[src/rtl/hazard_ctrl_pkg.sv]
// Shared definitions for the decode-stage hazard controller: FSM encoding and
// default sizing of the in-flight write tracking.
package hazard_ctrl_pkg;

  localparam int PEND_DEPTH_DEF = 2;
  localparam int REG_W_DEF      = 3;
  localparam int CNT_W_DEF      = 16;

  // 2'b11 is unused and recovers to ST_RUN.
  typedef enum logic [1:0] {
    ST_RUN    = 2'b00,
    ST_DRAIN  = 2'b01,
    ST_HALTED = 2'b10
  } ctrl_state_t;

endpackage

[src/rtl/hazard_scoreboard.sv]
// Shift register of in-flight register writes (ID/EX, EX/MEM) and the RAW
// compare of the decode sources against every tracked destination.
module hazard_scoreboard
  import hazard_ctrl_pkg::*;
#(
  parameter int PEND_DEPTH = PEND_DEPTH_DEF,
  parameter int REG_W      = REG_W_DEF
) (
  input  logic             clk,
  input  logic             rst,
  input  logic             load_v,
  input  logic [REG_W-1:0] load_wr,
  input  logic [REG_W-1:0] rs,
  input  logic             rs_used,
  input  logic [REG_W-1:0] rt,
  input  logic             rt_used,
  output logic             raw_hit
);

  logic [PEND_DEPTH-1:0] ent_v;
  logic [REG_W-1:0]      ent_wr [PEND_DEPTH];

  always_ff @(posedge clk) begin
    if (rst) begin
      ent_v <= '0;
      for (int i = 0; i < PEND_DEPTH; i++) ent_wr[i] <= '0;
    end else begin
      ent_v[0]  <= load_v;
      ent_wr[0] <= load_wr;
      for (int i = 1; i < PEND_DEPTH; i++) begin
        ent_v[i]  <= ent_v[i-1];
        ent_wr[i] <= ent_wr[i-1];
      end
    end
  end

  // r0 is an ordinary register here, so no special-casing of specifier 0.
  always_comb begin
    raw_hit = 1'b0;
    for (int i = 0; i < PEND_DEPTH; i++) begin
      if (ent_v[i] && ((rs_used && (rs == ent_wr[i])) ||
                       (rt_used && (rt == ent_wr[i]))))
        raw_hit = 1'b1;
    end
  end

endmodule

[src/rtl/hazard_ctrl.sv]
// Decode-stage sequencing controller: RAW stall, branch squash and HALT drain,
// plus a saturating count of RAW-stall cycles.
module hazard_ctrl
  import hazard_ctrl_pkg::*;
#(
  parameter int PEND_DEPTH = PEND_DEPTH_DEF,
  parameter int REG_W      = REG_W_DEF,
  parameter int CNT_W      = CNT_W_DEF
) (
  input  logic             clk,
  input  logic             rst,
  input  logic             id_valid,
  input  logic [REG_W-1:0] id_rs,
  input  logic             id_rs_used,
  input  logic [REG_W-1:0] id_rt,
  input  logic             id_rt_used,
  input  logic             id_regWrite,
  input  logic [REG_W-1:0] id_write_reg,
  input  logic             id_halt,
  input  logic             ex_branch_taken,
  output logic             stall_pc,
  output logic             flush_if_id,
  output logic             bubble_id_ex,
  output logic             halt_done,
  output logic [CNT_W-1:0] stall_cnt
);

  localparam int                DCNT_W    = $clog2(PEND_DEPTH + 2);
  localparam logic [DCNT_W-1:0] DRAIN_LEN = DCNT_W'(PEND_DEPTH + 1);

  ctrl_state_t       state, state_nxt;
  logic [DCNT_W-1:0] drain_cnt, drain_cnt_nxt;
  logic [CNT_W-1:0]  stall_cnt_nxt;
  logic              raw_hit;
  logic              sb_load_v;

  hazard_scoreboard #(
    .PEND_DEPTH (PEND_DEPTH),
    .REG_W      (REG_W)
  ) u_scoreboard (
    .clk     (clk),
    .rst     (rst),
    .load_v  (sb_load_v),
    .load_wr (id_write_reg),
    .rs      (id_rs),
    .rs_used (id_rs_used),
    .rt      (id_rt),
    .rt_used (id_rt_used),
    .raw_hit (raw_hit)
  );

  always_ff @(posedge clk) begin
    if (rst) begin
      state     <= ST_RUN;
      drain_cnt <= '0;
      stall_cnt <= '0;
    end else begin
      state     <= state_nxt;
      drain_cnt <= drain_cnt_nxt;
      stall_cnt <= stall_cnt_nxt;
    end
  end

  always_comb begin
    state_nxt     = state;
    drain_cnt_nxt = drain_cnt;
    stall_cnt_nxt = stall_cnt;
    stall_pc      = 1'b0;
    flush_if_id   = 1'b0;
    bubble_id_ex  = 1'b0;
    halt_done     = 1'b0;

    case (state)
      ST_RUN: begin
        // A taken branch squashes whatever sits in decode, stall or HALT alike.
        if (ex_branch_taken) begin
          flush_if_id  = 1'b1;
          bubble_id_ex = 1'b1;
        end else if (id_valid && raw_hit) begin
          stall_pc     = 1'b1;
          bubble_id_ex = 1'b1;
          if (stall_cnt != '1) stall_cnt_nxt = stall_cnt + CNT_W'(1);
        end else if (id_valid && id_halt) begin
          state_nxt     = ST_DRAIN;
          drain_cnt_nxt = DRAIN_LEN;
        end
      end
      ST_DRAIN: begin
        stall_pc      = 1'b1;
        flush_if_id   = 1'b1;
        bubble_id_ex  = 1'b1;
        drain_cnt_nxt = drain_cnt - DCNT_W'(1);
        if (drain_cnt <= DCNT_W'(1)) state_nxt = ST_HALTED;
      end
      ST_HALTED: begin
        stall_pc     = 1'b1;
        flush_if_id  = 1'b1;
        bubble_id_ex = 1'b1;
        halt_done    = 1'b1;
      end
      default: state_nxt = ST_RUN;
    endcase

    // Keep the pipe controls quiet while reset is held, before state settles.
    if (rst) begin
      stall_pc     = 1'b0;
      flush_if_id  = 1'b0;
      bubble_id_ex = 1'b0;
      halt_done    = 1'b0;
    end

    sb_load_v = id_valid & id_regWrite & ~stall_pc & ~bubble_id_ex;
  end

endmodule

[config.mk]
export PLATFORM = asap7
export DESIGN_NAME = hazard_ctrl
export DESIGN_NICKNAME = d
export VERILOG_FILES = /design/src/rtl/hazard_ctrl_pkg.sv /design/src/rtl/hazard_scoreboard.sv /design/src/rtl/hazard_ctrl.sv
export SDC_FILE = /design/constraint.sdc
export NUM_CORES = 1
export LEC_CHECK = 0
export BUFFER_PORTS_ARGS = -buffer_cell BUFx3_ASAP7_75t_R
export CORE_ASPECT_RATIO = 0.75
export CORE_MARGIN = 1
export CORE_UTILIZATION = 50
export CORNER = WC
export CTS_CLUSTER_SIZE = 25
export DETAILED_ROUTE_END_ITERATION = 16
export PLACE_DENSITY = 0.75
export REMOVE_ABC_BUFFERS = 1
export SLEW_MARGIN = 15
export SYNTH_ARGS = -nofsm -noshare
export SYNTH_HDL_FRONTEND = slang
export SYNTH_SLANG_ARGS = --single-unit
[constraint.sdc]
# times in ps, capacitances in fF
create_clock -name clk -period 580 [get_ports clk]
set_clock_uncertainty 5 [all_clocks]
set_input_delay 29 -clock clk [delete_from_list [all_inputs] [get_ports clk]]
set_output_delay 29 -clock clk [all_outputs]
set_load 2 [all_outputs]
==> results of run 1 <==
-- metrics by stage --
step                std cells  power, mW  hold WS, ps  setup slack (ps)
floorplan                 172     0.0671         15.3               122
global placement          251     0.0727         55.4               100
detailed placement        251     0.0732         55.5              94.9
CTS                       267     0.0913       0.0307              83.2
global route              267     0.0934        0.264              64.9
finish                    267     0.0911        0.179              82.6
-- cells by family (layout without fill, tap and decap cells) --
group | count (synthesis) | in the layout | share of synthesized area (%)
XOR/XNOR | 14 | 14 | 9.85
AO/OA/AOI/OAI | 33 | 33 | 16.9
buffers and inverters | 33 | 79 | 7.74
flip-flops | 28 | 28 | 35.8
AND/OR/NAND/NOR | 71 | 71 | 29.7
-- sequential cells by signal, summed over array words and instances (netlist names) --
register             cells
stall_cnt               16
u_scoreboard.ent_v       2
drain_cnt                2
state                    2
u_scoreboard.ent_wr      6
-- area by class of cell --
| class | instances | area (um2) |
|---|---|---|
| clock buffer | 3 | 0.219 |
| timing repair buffer | 49 | 4.10 |
| multi-input combinational | 118 | 12.9 |
| clock inverter | 1 | 0.0729 |
| tap | 42 | 1.22 |
| sequential | 28 | 8.16 |
| fill | 239 | 16.0 |
| inverter | 26 | 1.14 |
-- worst max-delay path, cell delays in order (launching register included) --
cell	delay, ps
DFFHQNx1	118
OR4x1	80
OR3x2	80
NOR3x2	35
AO21x1	75
OR3x1	49
AND3x1	37
-- cell usage after synthesis (all sizes together) --
cell type,instances
DFFHQN,28
INV,26
OR3,13
AO21,12
NOR2,12
XOR2,12
AND2,10
AND3,10
BUF,7
AND4,6
OAI21,6
OR2,6
AOI21,5
OR4,5
AND5,3
AOI211,3
OR5,3
NAND2,2
OA211,2
OA21,2
XNOR2,2
AO31,1
AO32,1
AOI221,1
NOR3,1
-- power by group through the flow --
stage                     clock network (mW)  registers [mW]  logic [mW]
after floorplan                            0          0.0521      0.0150
after global placement                     0          0.0519      0.0208
after detailed placement                   0          0.0520      0.0212
after CTS                             0.0188          0.0501      0.0224
after global routing                  0.0197          0.0504      0.0234
final                                 0.0186          0.0501      0.0224
-- path summary, 6_finish.rpt --
kind | start | to | slack (ps) | depth (start not counted)
worst min-delay path | rst | stall_cnt[14] | 0.2 | 3
worst max register to register | stall_cnt[2] | stall_cnt[9] | 83 | 6
worst max-delay path | stall_cnt[2] | stall_cnt[9] | 83 | 6
worst min register to register | u_scoreboard.ent_v[0] | u_scoreboard.ent_v[1] | 73 | 1
-- repair_timing --
item / CTS / global route
setup buffers: 0 / 0
hold endpoints to repair: 13 / 0
hold buffers: 12 / 0
-- per-layer routing --
metal  part of all wire, %  global-route usage (%)  wire, um  vias to the layer above
M1                       -                       -         -                      701
M2                      40                    15.1       169                      882
M3                      46                    13.6       192                      104
M4                     8.6                    2.76        36                       22
M5                     5.2                    2.39        22                        0
M6                       0                       0         0                        0
M7                       0                       0         0                        -
==> metrics.yaml, run 1 <==
worst_setup_path:
  cp.arrival_ps: 553
  end_kind: "flip-flop"
  required_ps: 636
  critPathMaxFanout: 10
  start_kind: "flip-flop"
  critPathKind: "flip-flop to flip-flop"
flow_run:
  cap_violations: 0
global_route:
  grt_pass1_vias: 1579
  grt_usage_pct: 6.92
  grt_max_degree: 19
  grt_overflow: 0
  grt_first_pass_wirelength_um: 693
finish:
  drive_above_1_share_pct: 40.0
  mostFrequentLayoutCells: "36 x BUFx3, 28 x DFFHQNx1, 26 x INVx1"
  num_antenna_cells: 0
  design_area_um2: 27.8
  fin_nets: 243
  area_delta_synth_final_pct: 21.9
  layout_commonest_cell: "BUFx3"
  fin_util_pct: 63.4
clocking:
  clock_latency_ps: 80
  htreeDepth: 1
  cts_tree: "built"
  path_clk_slew_ps: 78
  clock-root-buffer: "BUFx2"
  cts_resized: 0
  cts_sinks: 28
  numCtsBuffers: 3
  clock_path_buffers: 2
pwr:
  clockPowerShare_pct: 20.4
  p_int_uw: 65.3
  pwr-share-seq_pct: 55.0
  pwr-share-comb_pct: 24.6
  p_switching_uw: 25.4
  p_per_area_nw_per_um2: 3280
  swShare_pct: 27.9
  vdd_drop_max_uv: 1430
  p_leak_nw: 364
synth:
  synth_area_leaders: "DFFHQNx1 36%, XOR2x2 8.4%, INVx1 5.0%"
  ys_ff_latch: 28
  synthCells: 179
  synth.yosys.warnings: 1
  synth.top_cell.area_share_pct: 35.8
  synth.distinct_cells: 28
  ys_seq_area_share_pct: 35.8
  synth_area_um2: 22.8
  yosys.area.top_type: "DFFHQNx1"
  syn_avg_cell_area_um2: 0.127
sta:
  finalHoldViolCount: 0
  min_period_ps: 497
  min_period_over_period_pct: 85.8
  fin_setup_tns_ps: 0
  setup_viol: 0
  slew_viol_final: 0
  relSlewSlack_pct: 41.2
  fmaxAchievable_ghz: 2.01
  rsz0062_at_grt: "no"
  worstMarginPinSlew_ps: 188
placement:
  globalplace.congestion: 0.528
  dp_hpwl_um: 324
  dpl_cell_area_um2: 26.6
  portBuffers: 36
status:
  status: "complete, no violations"
route:
  via_count: 1709
  routed_wirelength_um: 420
  detail-route-antenna-nets: 0
  drtPass1Iterations: 3
  vias_per_cell: 6.40
  wire_per_inst_um: 1.57
  drtIter0Drc: 26
  remaining_drc_errors: 0
die:
  coreArea_um2: 43.8
  ios: 37
  die_y_um: 7.85
  start_util_pct: 52.0
  die-area_um2: 76.9
  rows: 21
  die_x_um: 9.80
hold_path:
  min_path_type: "input pin to flip-flop"
Note: power is estimated with default switching activity, not from simulation.
==> run 2, diff against run 1 <==
==> constraint.sdc (replaced) <==
# times in ps, capacitances in fF
create_clock -name clk -period 510 [get_ports clk]
set_clock_uncertainty 5 [all_clocks]
set_input_delay 25.5 -clock clk [delete_from_list [all_inputs] [get_ports clk]]
set_output_delay 25.5 -clock clk [all_outputs]
set_load 5 [all_outputs]
==> run 2 against run 1 <==
Compared with the run above: critical endpoint is now bubble_id_ex; via count increased by 1.3%; sequential cell count is the same; utilization up 1.4 points; cell area up 2.3%; total power grew 17%; die area unchanged; count of clock-buffer cells in the layout increased by 1; register-to-register slack worse by 60 ps; largest power group unchanged; sequential power rose by 13%.
==> metrics.yaml, run 2 (synthesis gave the netlist of run 1 again) <==
hold_path:
  hp-start: "id_write_reg[2]"  # was rst
  min_path_type: "input pin to flip-flop"  # unchanged
placement:
  globalplace.congestion: 0.532  # was 0.528
  portBuffers: 36  # unchanged
  dp_hpwl_um: 333  # was 324 um
worst_setup_path:
  path_cells: "XOR2x2 > AND4x1 > OR2x2 > AO32x1 > OAI21x1 > INVx1 > BUFx3"  # was OR4x1 > OR3x2 > NOR3x2 > AO21x1 > OR3x1 > AND3x1
  end_kind: "output port"  # was flip-flop
  crit_start: "u_scoreboard.ent_wr[0][2]"  # was stall_cnt[2]
  start_kind: "flip-flop"  # unchanged
  required_ps: 480  # was 636 ps
  crit_family: "flip-flops"  # was simple AND/OR/NAND/NOR gates
  critPathBufInv: 2  # was 0
  cp.arrival_ps: 467  # was 553 ps
  critPathKind: "flip-flop to output port"  # was flip-flop to flip-flop
  regToRegStartpoint: "stall_cnt[1]"  # was stall_cnt[2]
  critPathMaxFanout: 4  # was 10
  max_stage_delay_ps: 111  # was 118 ps
  slowest_stage: "DFFHQNx1"  # unchanged
sta:
  finalHoldViolCount: 0  # unchanged
  rsz0062_at_grt: "no"  # unchanged
  slew_viol_final: 0  # unchanged
  setup_viol: 0  # unchanged
  fin_setup_tns_ps: 0  # unchanged
  min_period_ps: 497
  worstMarginPinSlew_ps: 186  # was 188 ps
  fmaxAchievable_ghz: 2.01
  min_period_over_period_pct: 97.5
  relSlewSlack_pct: 42.0  # was 41.2%
global_route:
  grt_overflow: 0  # unchanged
  grt_pass1_vias: 1675  # was 1,579
  grt_max_degree: 19  # unchanged
  grt_first_pass_wirelength_um: 731  # was 693 um
  grt_usage_pct: 7.39  # was 6.92%
route:
  remaining_drc_errors: 0  # unchanged
  via_count: 1731  # was 1,709
  wl_m3_um: 204  # was 192 um
  top_layer: "M5"  # unchanged
  vias_per_cell: 6.29  # was 6.40
  wire_per_inst_um: 1.59  # was 1.57 um
  dr_wl_m4_um: 38  # was 36 um
  m2_length_um: 169  # unchanged
  drtIter0Drc: 38  # was 26
  drtPass1Iterations: 4  # was 3
  detail-route-antenna-nets: 0  # unchanged
  routed_wirelength_um: 436  # was 420 um
finish:
  largest_registers: "stall_cnt x16, u_scoreboard.ent_wr x6"  # unchanged
  layout_commonest_cell: "BUFx3"  # unchanged
  drive_above_1_share_pct: 42.1  # was 40.0%
  fin_nets: 251  # was 243
  largest-register: "stall_cnt"  # unchanged
  area_delta_synth_final_pct: 24.6  # was 21.9%
  mostFrequentLayoutCells: "36 x BUFx3, 28 x DFFHQNx1, 26 x INVx1"  # unchanged
  num_antenna_cells: 0  # unchanged
  largest_register_ffs: 16  # unchanged
die:
  die-area_um2: 76.9  # unchanged
  start_util_pct: 52.0  # unchanged
  die_x_um: 9.80  # unchanged
  ios: 37  # unchanged
  coreArea_um2: 43.8  # unchanged
  die_y_um: 7.85  # unchanged
  rows: 21  # unchanged
pwr:
  clockPowerShare_pct: 21.5  # was 20.4%
  p_switching_uw: 29.8  # was 25.4 uW
  swShare_pct: 27.9  # about the same
  pwr-share-seq_pct: 52.8  # was 55.0%
  fin_total_pwr_uw: 107  # was 91.1 uW
  p_int_uw: 76.7  # was 65.3 uW
  p_leak_nw: 375  # was 364 nW
  p_per_area_nw_per_um2: 3770  # was 3280 nW/um2
  pwr-share-comb_pct: 25.7  # was 24.6%
  vdd_drop_max_uv: 1610  # was 1430 uV
clocking:
  cts_resized: 0  # unchanged
  path_clk_slew_ps: 72  # was 78 ps
  numCtsBuffers: 3  # unchanged
  cts_sinks: 28  # unchanged
  clock-root-buffer: "BUFx2"  # unchanged
  clock_latency_ps: 80  # about the same
  clock_path_buffers: 2  # unchanged
  cts_tree: "built"  # unchanged
  htreeDepth: 1  # unchanged
flow_run:
  cap_violations: 0  # unchanged
status:
  status: "complete, no violations"  # unchanged
run 2: changes by cell type in the layout (fill, tap and decap cells not counted):
cell	change
INVx3	-1
BUFx4f	+1
BUFx2	+8
run 2: routing by layer:
layer,GRT usage (%),up-vias
M1,-,717
M3,15.2,99
M4,3.08,25
M7,0,-
M5,2.85,0
M2,15.0,890
M6,0,0
run 2: metrics by stage:
step                      setup WS (ps)  instance area [um2]  std cells  hold slack, ps  util (%)
final                              12.7                 28.4        275            7.72      64.9
after global routing              0.701                 28.4        275            4.44      64.9
after CTS                          8.59                 28.3        274            6.32      64.7
after global placement             43.0                 27.0        257            51.9      61.8
after floorplan                    52.4                 22.2        172            11.8         -
after detailed placement           36.7                 27.0        257            50.4      61.8
run 2: area by class of cell:
cell class,instances,area [um2]
Clock buffer,4,0.335
Tap cell,42,1.22
Multi-Input combinational cell,118,12.9
Fill cell,240,15.4
Sequential cell,28,8.16
Timing Repair Buffer,57,4.68
Inverter,26,1.14
run 2: power by group through the flow:
stage,registers (mW),clock network (mW),logic [mW]
final,0.0564,0.0230,0.0275
after global routing,0.0567,0.0244,0.0288
after CTS,0.0565,0.0230,0.0274
after detailed placement,0.0586,0,0.0261
after global placement,0.0585,0,0.0257
after floorplan,0.0593,0,0.0183
run 2: path summary, 6_finish.rpt:
kind / to / slack [ps] / cells after the start
max: bubble_id_ex / 13 / 7
min: u_scoreboard.ent_wr[0][2] / 8 / 4
max reg2reg: stall_cnt[9] / 22 / 6
min reg2reg: u_scoreboard.ent_v[1] / 75 / 1
run 2: tightest hold or removal path: stages:
cell,delay (ps)
BUFx2,23
BUFx3,24
BUFx2,25
AND2x2,27
run 2: what timing repair did:
action | CTS | global route
hold buffers | 13 | 0
endpoints found under the setup margin | 0 | 1
endpoints found under the hold margin | 13 | 0
setup buffers | 0 | 1
==> run 3, diff against run 2 <==
- BUFFER_PORTS_ARGS: -buffer_cell BUFx3_ASAP7_75t_R -> not set
- DONT_BUFFER_PORTS: not set -> 1
- PLACE_DENSITY: 0.75 -> 0.68
==> run 3 against run 2 <==
Compared with the run above: non-clock buffer count is 31 lower; die area stayed put; cell area is 9.9% lower; first-iteration DRC count is 55% lower; count of clock-buffer cells in the layout is 1 lower; clock power is 8% lower; worst hold slack worse by 1.4 ps; setup slack better by 16 ps; critical endpoint unchanged; highest routed layer unchanged.
==> metrics.yaml, run 3 (synthesis gave the netlist of run 1 again) <==
worst_setup_path:
  critPathMaxFanout: 4  # unchanged
  critPathKind: "flip-flop to output port"  # unchanged
  path_cells: "XOR2x2 > AND4x1 > OR2x2 > AO32x1 > OAI21x1 > INVx2"  # was XOR2x2 > AND4x1 > OR2x2 > AO32x1 > OAI21x1 > INVx1 > BUFx3
  cp-endpoint: "bubble_id_ex"  # unchanged
  crit_family: "flip-flops"  # unchanged
  slowest_stage: "DFFHQNx1"  # unchanged
  required_ps: 480  # about the same
  regToRegStartpoint: "stall_cnt[1]"  # unchanged
  critPathBufInv: 1  # was 2
  reg2reg_depth: 6  # unchanged
  crit_start: "u_scoreboard.ent_wr[0][0]"  # was u_scoreboard.ent_wr[0][2]
  cp.arrival_ps: 451  # was 467 ps
  rrSetupSlack_ps: 46  # was 22 ps
  rr_endpoint: "stall_cnt[9]"  # unchanged
  end_kind: "output port"  # unchanged
  start_kind: "flip-flop"  # unchanged
  max_stage_delay_ps: 109  # was 111 ps
  cp.depth: 6  # was 7
global_route:
  grt_usage_pct: 7.23  # was 7.39%
  grt_max_degree: 19  # unchanged
  grt_pass1_vias: 1609  # was 1,675
  grt_first_pass_wirelength_um: 720  # was 731 um
  grt_overflow: 0  # unchanged
clocking:
  numCtsBuffers: 3  # unchanged
  path_clk_slew_ps: 75  # was 72 ps
  cts_sinks: 28  # unchanged
  clock_path_buffers: 2  # unchanged
  htreeDepth: 1  # unchanged
  clock_latency_ps: 79  # was 80 ps
  cts_tree: "built"  # unchanged
  clock-root-buffer: "BUFx2"  # unchanged
finish:
  final_cells: 244  # was 275
  layout_commonest_cell: "BUFx2"  # was BUFx3
  mostFrequentLayoutCells: "29 x BUFx2, 28 x DFFHQNx1, 25 x INVx1"  # was 36 x BUFx3, 28 x DFFHQNx1, 26 x INVx1
  drive_above_1_share_pct: 34.2  # was 42.1%
  fillers: 253  # was 240
  design_area_um2: 25.6  # was 28.4 um2
  num_antenna_cells: 0  # unchanged
  area_delta_synth_final_pct: 12.3  # was 24.6%
  fin_util_pct: 58.5  # was 64.9%
  largest_register_ffs: 16  # unchanged
  largest-register: "stall_cnt"  # unchanged
  largest_registers: "stall_cnt x16, u_scoreboard.ent_wr x6"  # unchanged
  fin_nets: 220  # was 251
route:
  drtIter0Drc: 17  # was 38
  wire_per_inst_um: 1.73  # was 1.59 um
  detail-route-antenna-nets: 0  # unchanged
  vias_per_cell: 6.68  # was 6.29
  routed_wirelength_um: 423  # was 436 um
  drtPass1Iterations: 4  # unchanged
  remaining_drc_errors: 0  # unchanged
  via_count: 1631  # was 1,731
sta:
  worstMarginPinSlew_ps: 196  # was 186 ps
  relSlewSlack_pct: 38.6  # was 42.0%
  slew_viol_final: 0  # unchanged
  min_period_over_period_pct: 94.5  # was 97.5%
  setup_ws_ps: 28.3  # was 12.7 ps
  min_period_ps: 482  # was 497 ps
  timing.hold.ws_ps: 6.29  # was 7.72 ps
  rsz0062_at_grt: "no"  # unchanged
  fmaxAchievable_ghz: 2.08  # was 2.01 GHz
  fin_setup_tns_ps: 0  # unchanged
  finalHoldViolCount: 0  # unchanged
  setup_viol: 0  # unchanged
pwr:
  p_per_area_nw_per_um2: 3970  # was 3770 nW/um2
  fin_total_pwr_uw: 102  # was 107 uW
  vdd_drop_max_uv: 1520  # was 1610 uV
  p_leak_nw: 298  # was 375 nW
die:
  rows: 21  # unchanged
  die_y_um: 7.85  # unchanged
  die-area_um2: 76.9  # unchanged
  die_x_um: 9.80  # unchanged
  start_util_pct: 52.0  # unchanged
  ios: 37  # unchanged
  coreArea_um2: 43.8  # unchanged
status:
  status: "complete, no violations"  # unchanged
placement:
  dp_hpwl_um: 317  # was 333 um
  place_ws_ps: 33.2  # was 36.7 ps
  globalplace.congestion: 0.535  # was 0.532
  dpl_cell_area_um2: 23.8  # was 27.0 um2
  portBuffers: 0  # was 36
  dp.cells: 219  # was 257
hold_path:
  min_path_type: "input pin to flip-flop"  # unchanged
flow_run:
  cap_violations: 0  # unchanged
[run 3: layout make-up]
class	count	area, um2	share of cell area [%]
Multi-Input combinational cell	118	12.9	50.3
Sequential cell	28	8.16	31.9
Timing Repair Buffer	26	1.90	7.40
Tap cell	42	1.22	4.78
Inverter	26	1.15	4.50
Clock buffer	3	0.219	0.854
Clock inverter	1	0.0729	0.285
[run 3: worst min-delay path by stage]
stage	startpoint	endpoint	cells past startpoint
6_report	id_regWrite	u_scoreboard.ent_v[0]	4
5_1_grt	id_write_reg[0]	u_scoreboard.ent_wr[0][0]	4
4_1_cts	id_regWrite	u_scoreboard.ent_v[0]	4
3_5_place_dp	rst	drain_cnt[0]	1
3_3_place_gp	rst	drain_cnt[0]	1
2_1_floorplan	rst	drain_cnt[0]	1
[run 3: report_power, final]
group / leakage [nW] / switching (mW) / internal, mW
logic: 221 / 0.0117 / 0.0123
registers: 72.9 / 0.00194 / 0.0544
clock network: 3.89 / 0.0155 / 0.00554
total: 298 / 0.0291 / 0.0723
[run 3: what timing repair did]
item / 4_1_cts / 5_1_grt
hold buffers: 18 / 0
endpoints found under the hold margin: 21 / 0
setup endpoints to repair: 0 / 3
setup buffers: 0 / 3
gates resized for setup: 0 / 2
[run 3: worst reg2reg max path: cells and delay by family (launching register included)]
family	cells	stage delay, ps
AOI/OAI and AO/OA	1	59
DFF	1	107
and+or+nand+nor	5	272
[run 3: per-layer routing]
metal | GRT usage (%) | up-vias | wire (um)
M7 | 0 | - | 0
M6 | 0 | 0 | 0
M5 | 1.98 | 0 | 19
M4 | 4.07 | 19 | 50
M3 | 13.9 | 109 | 187
M2 | 15.5 | 848 | 164
M1 | - | 655 | -
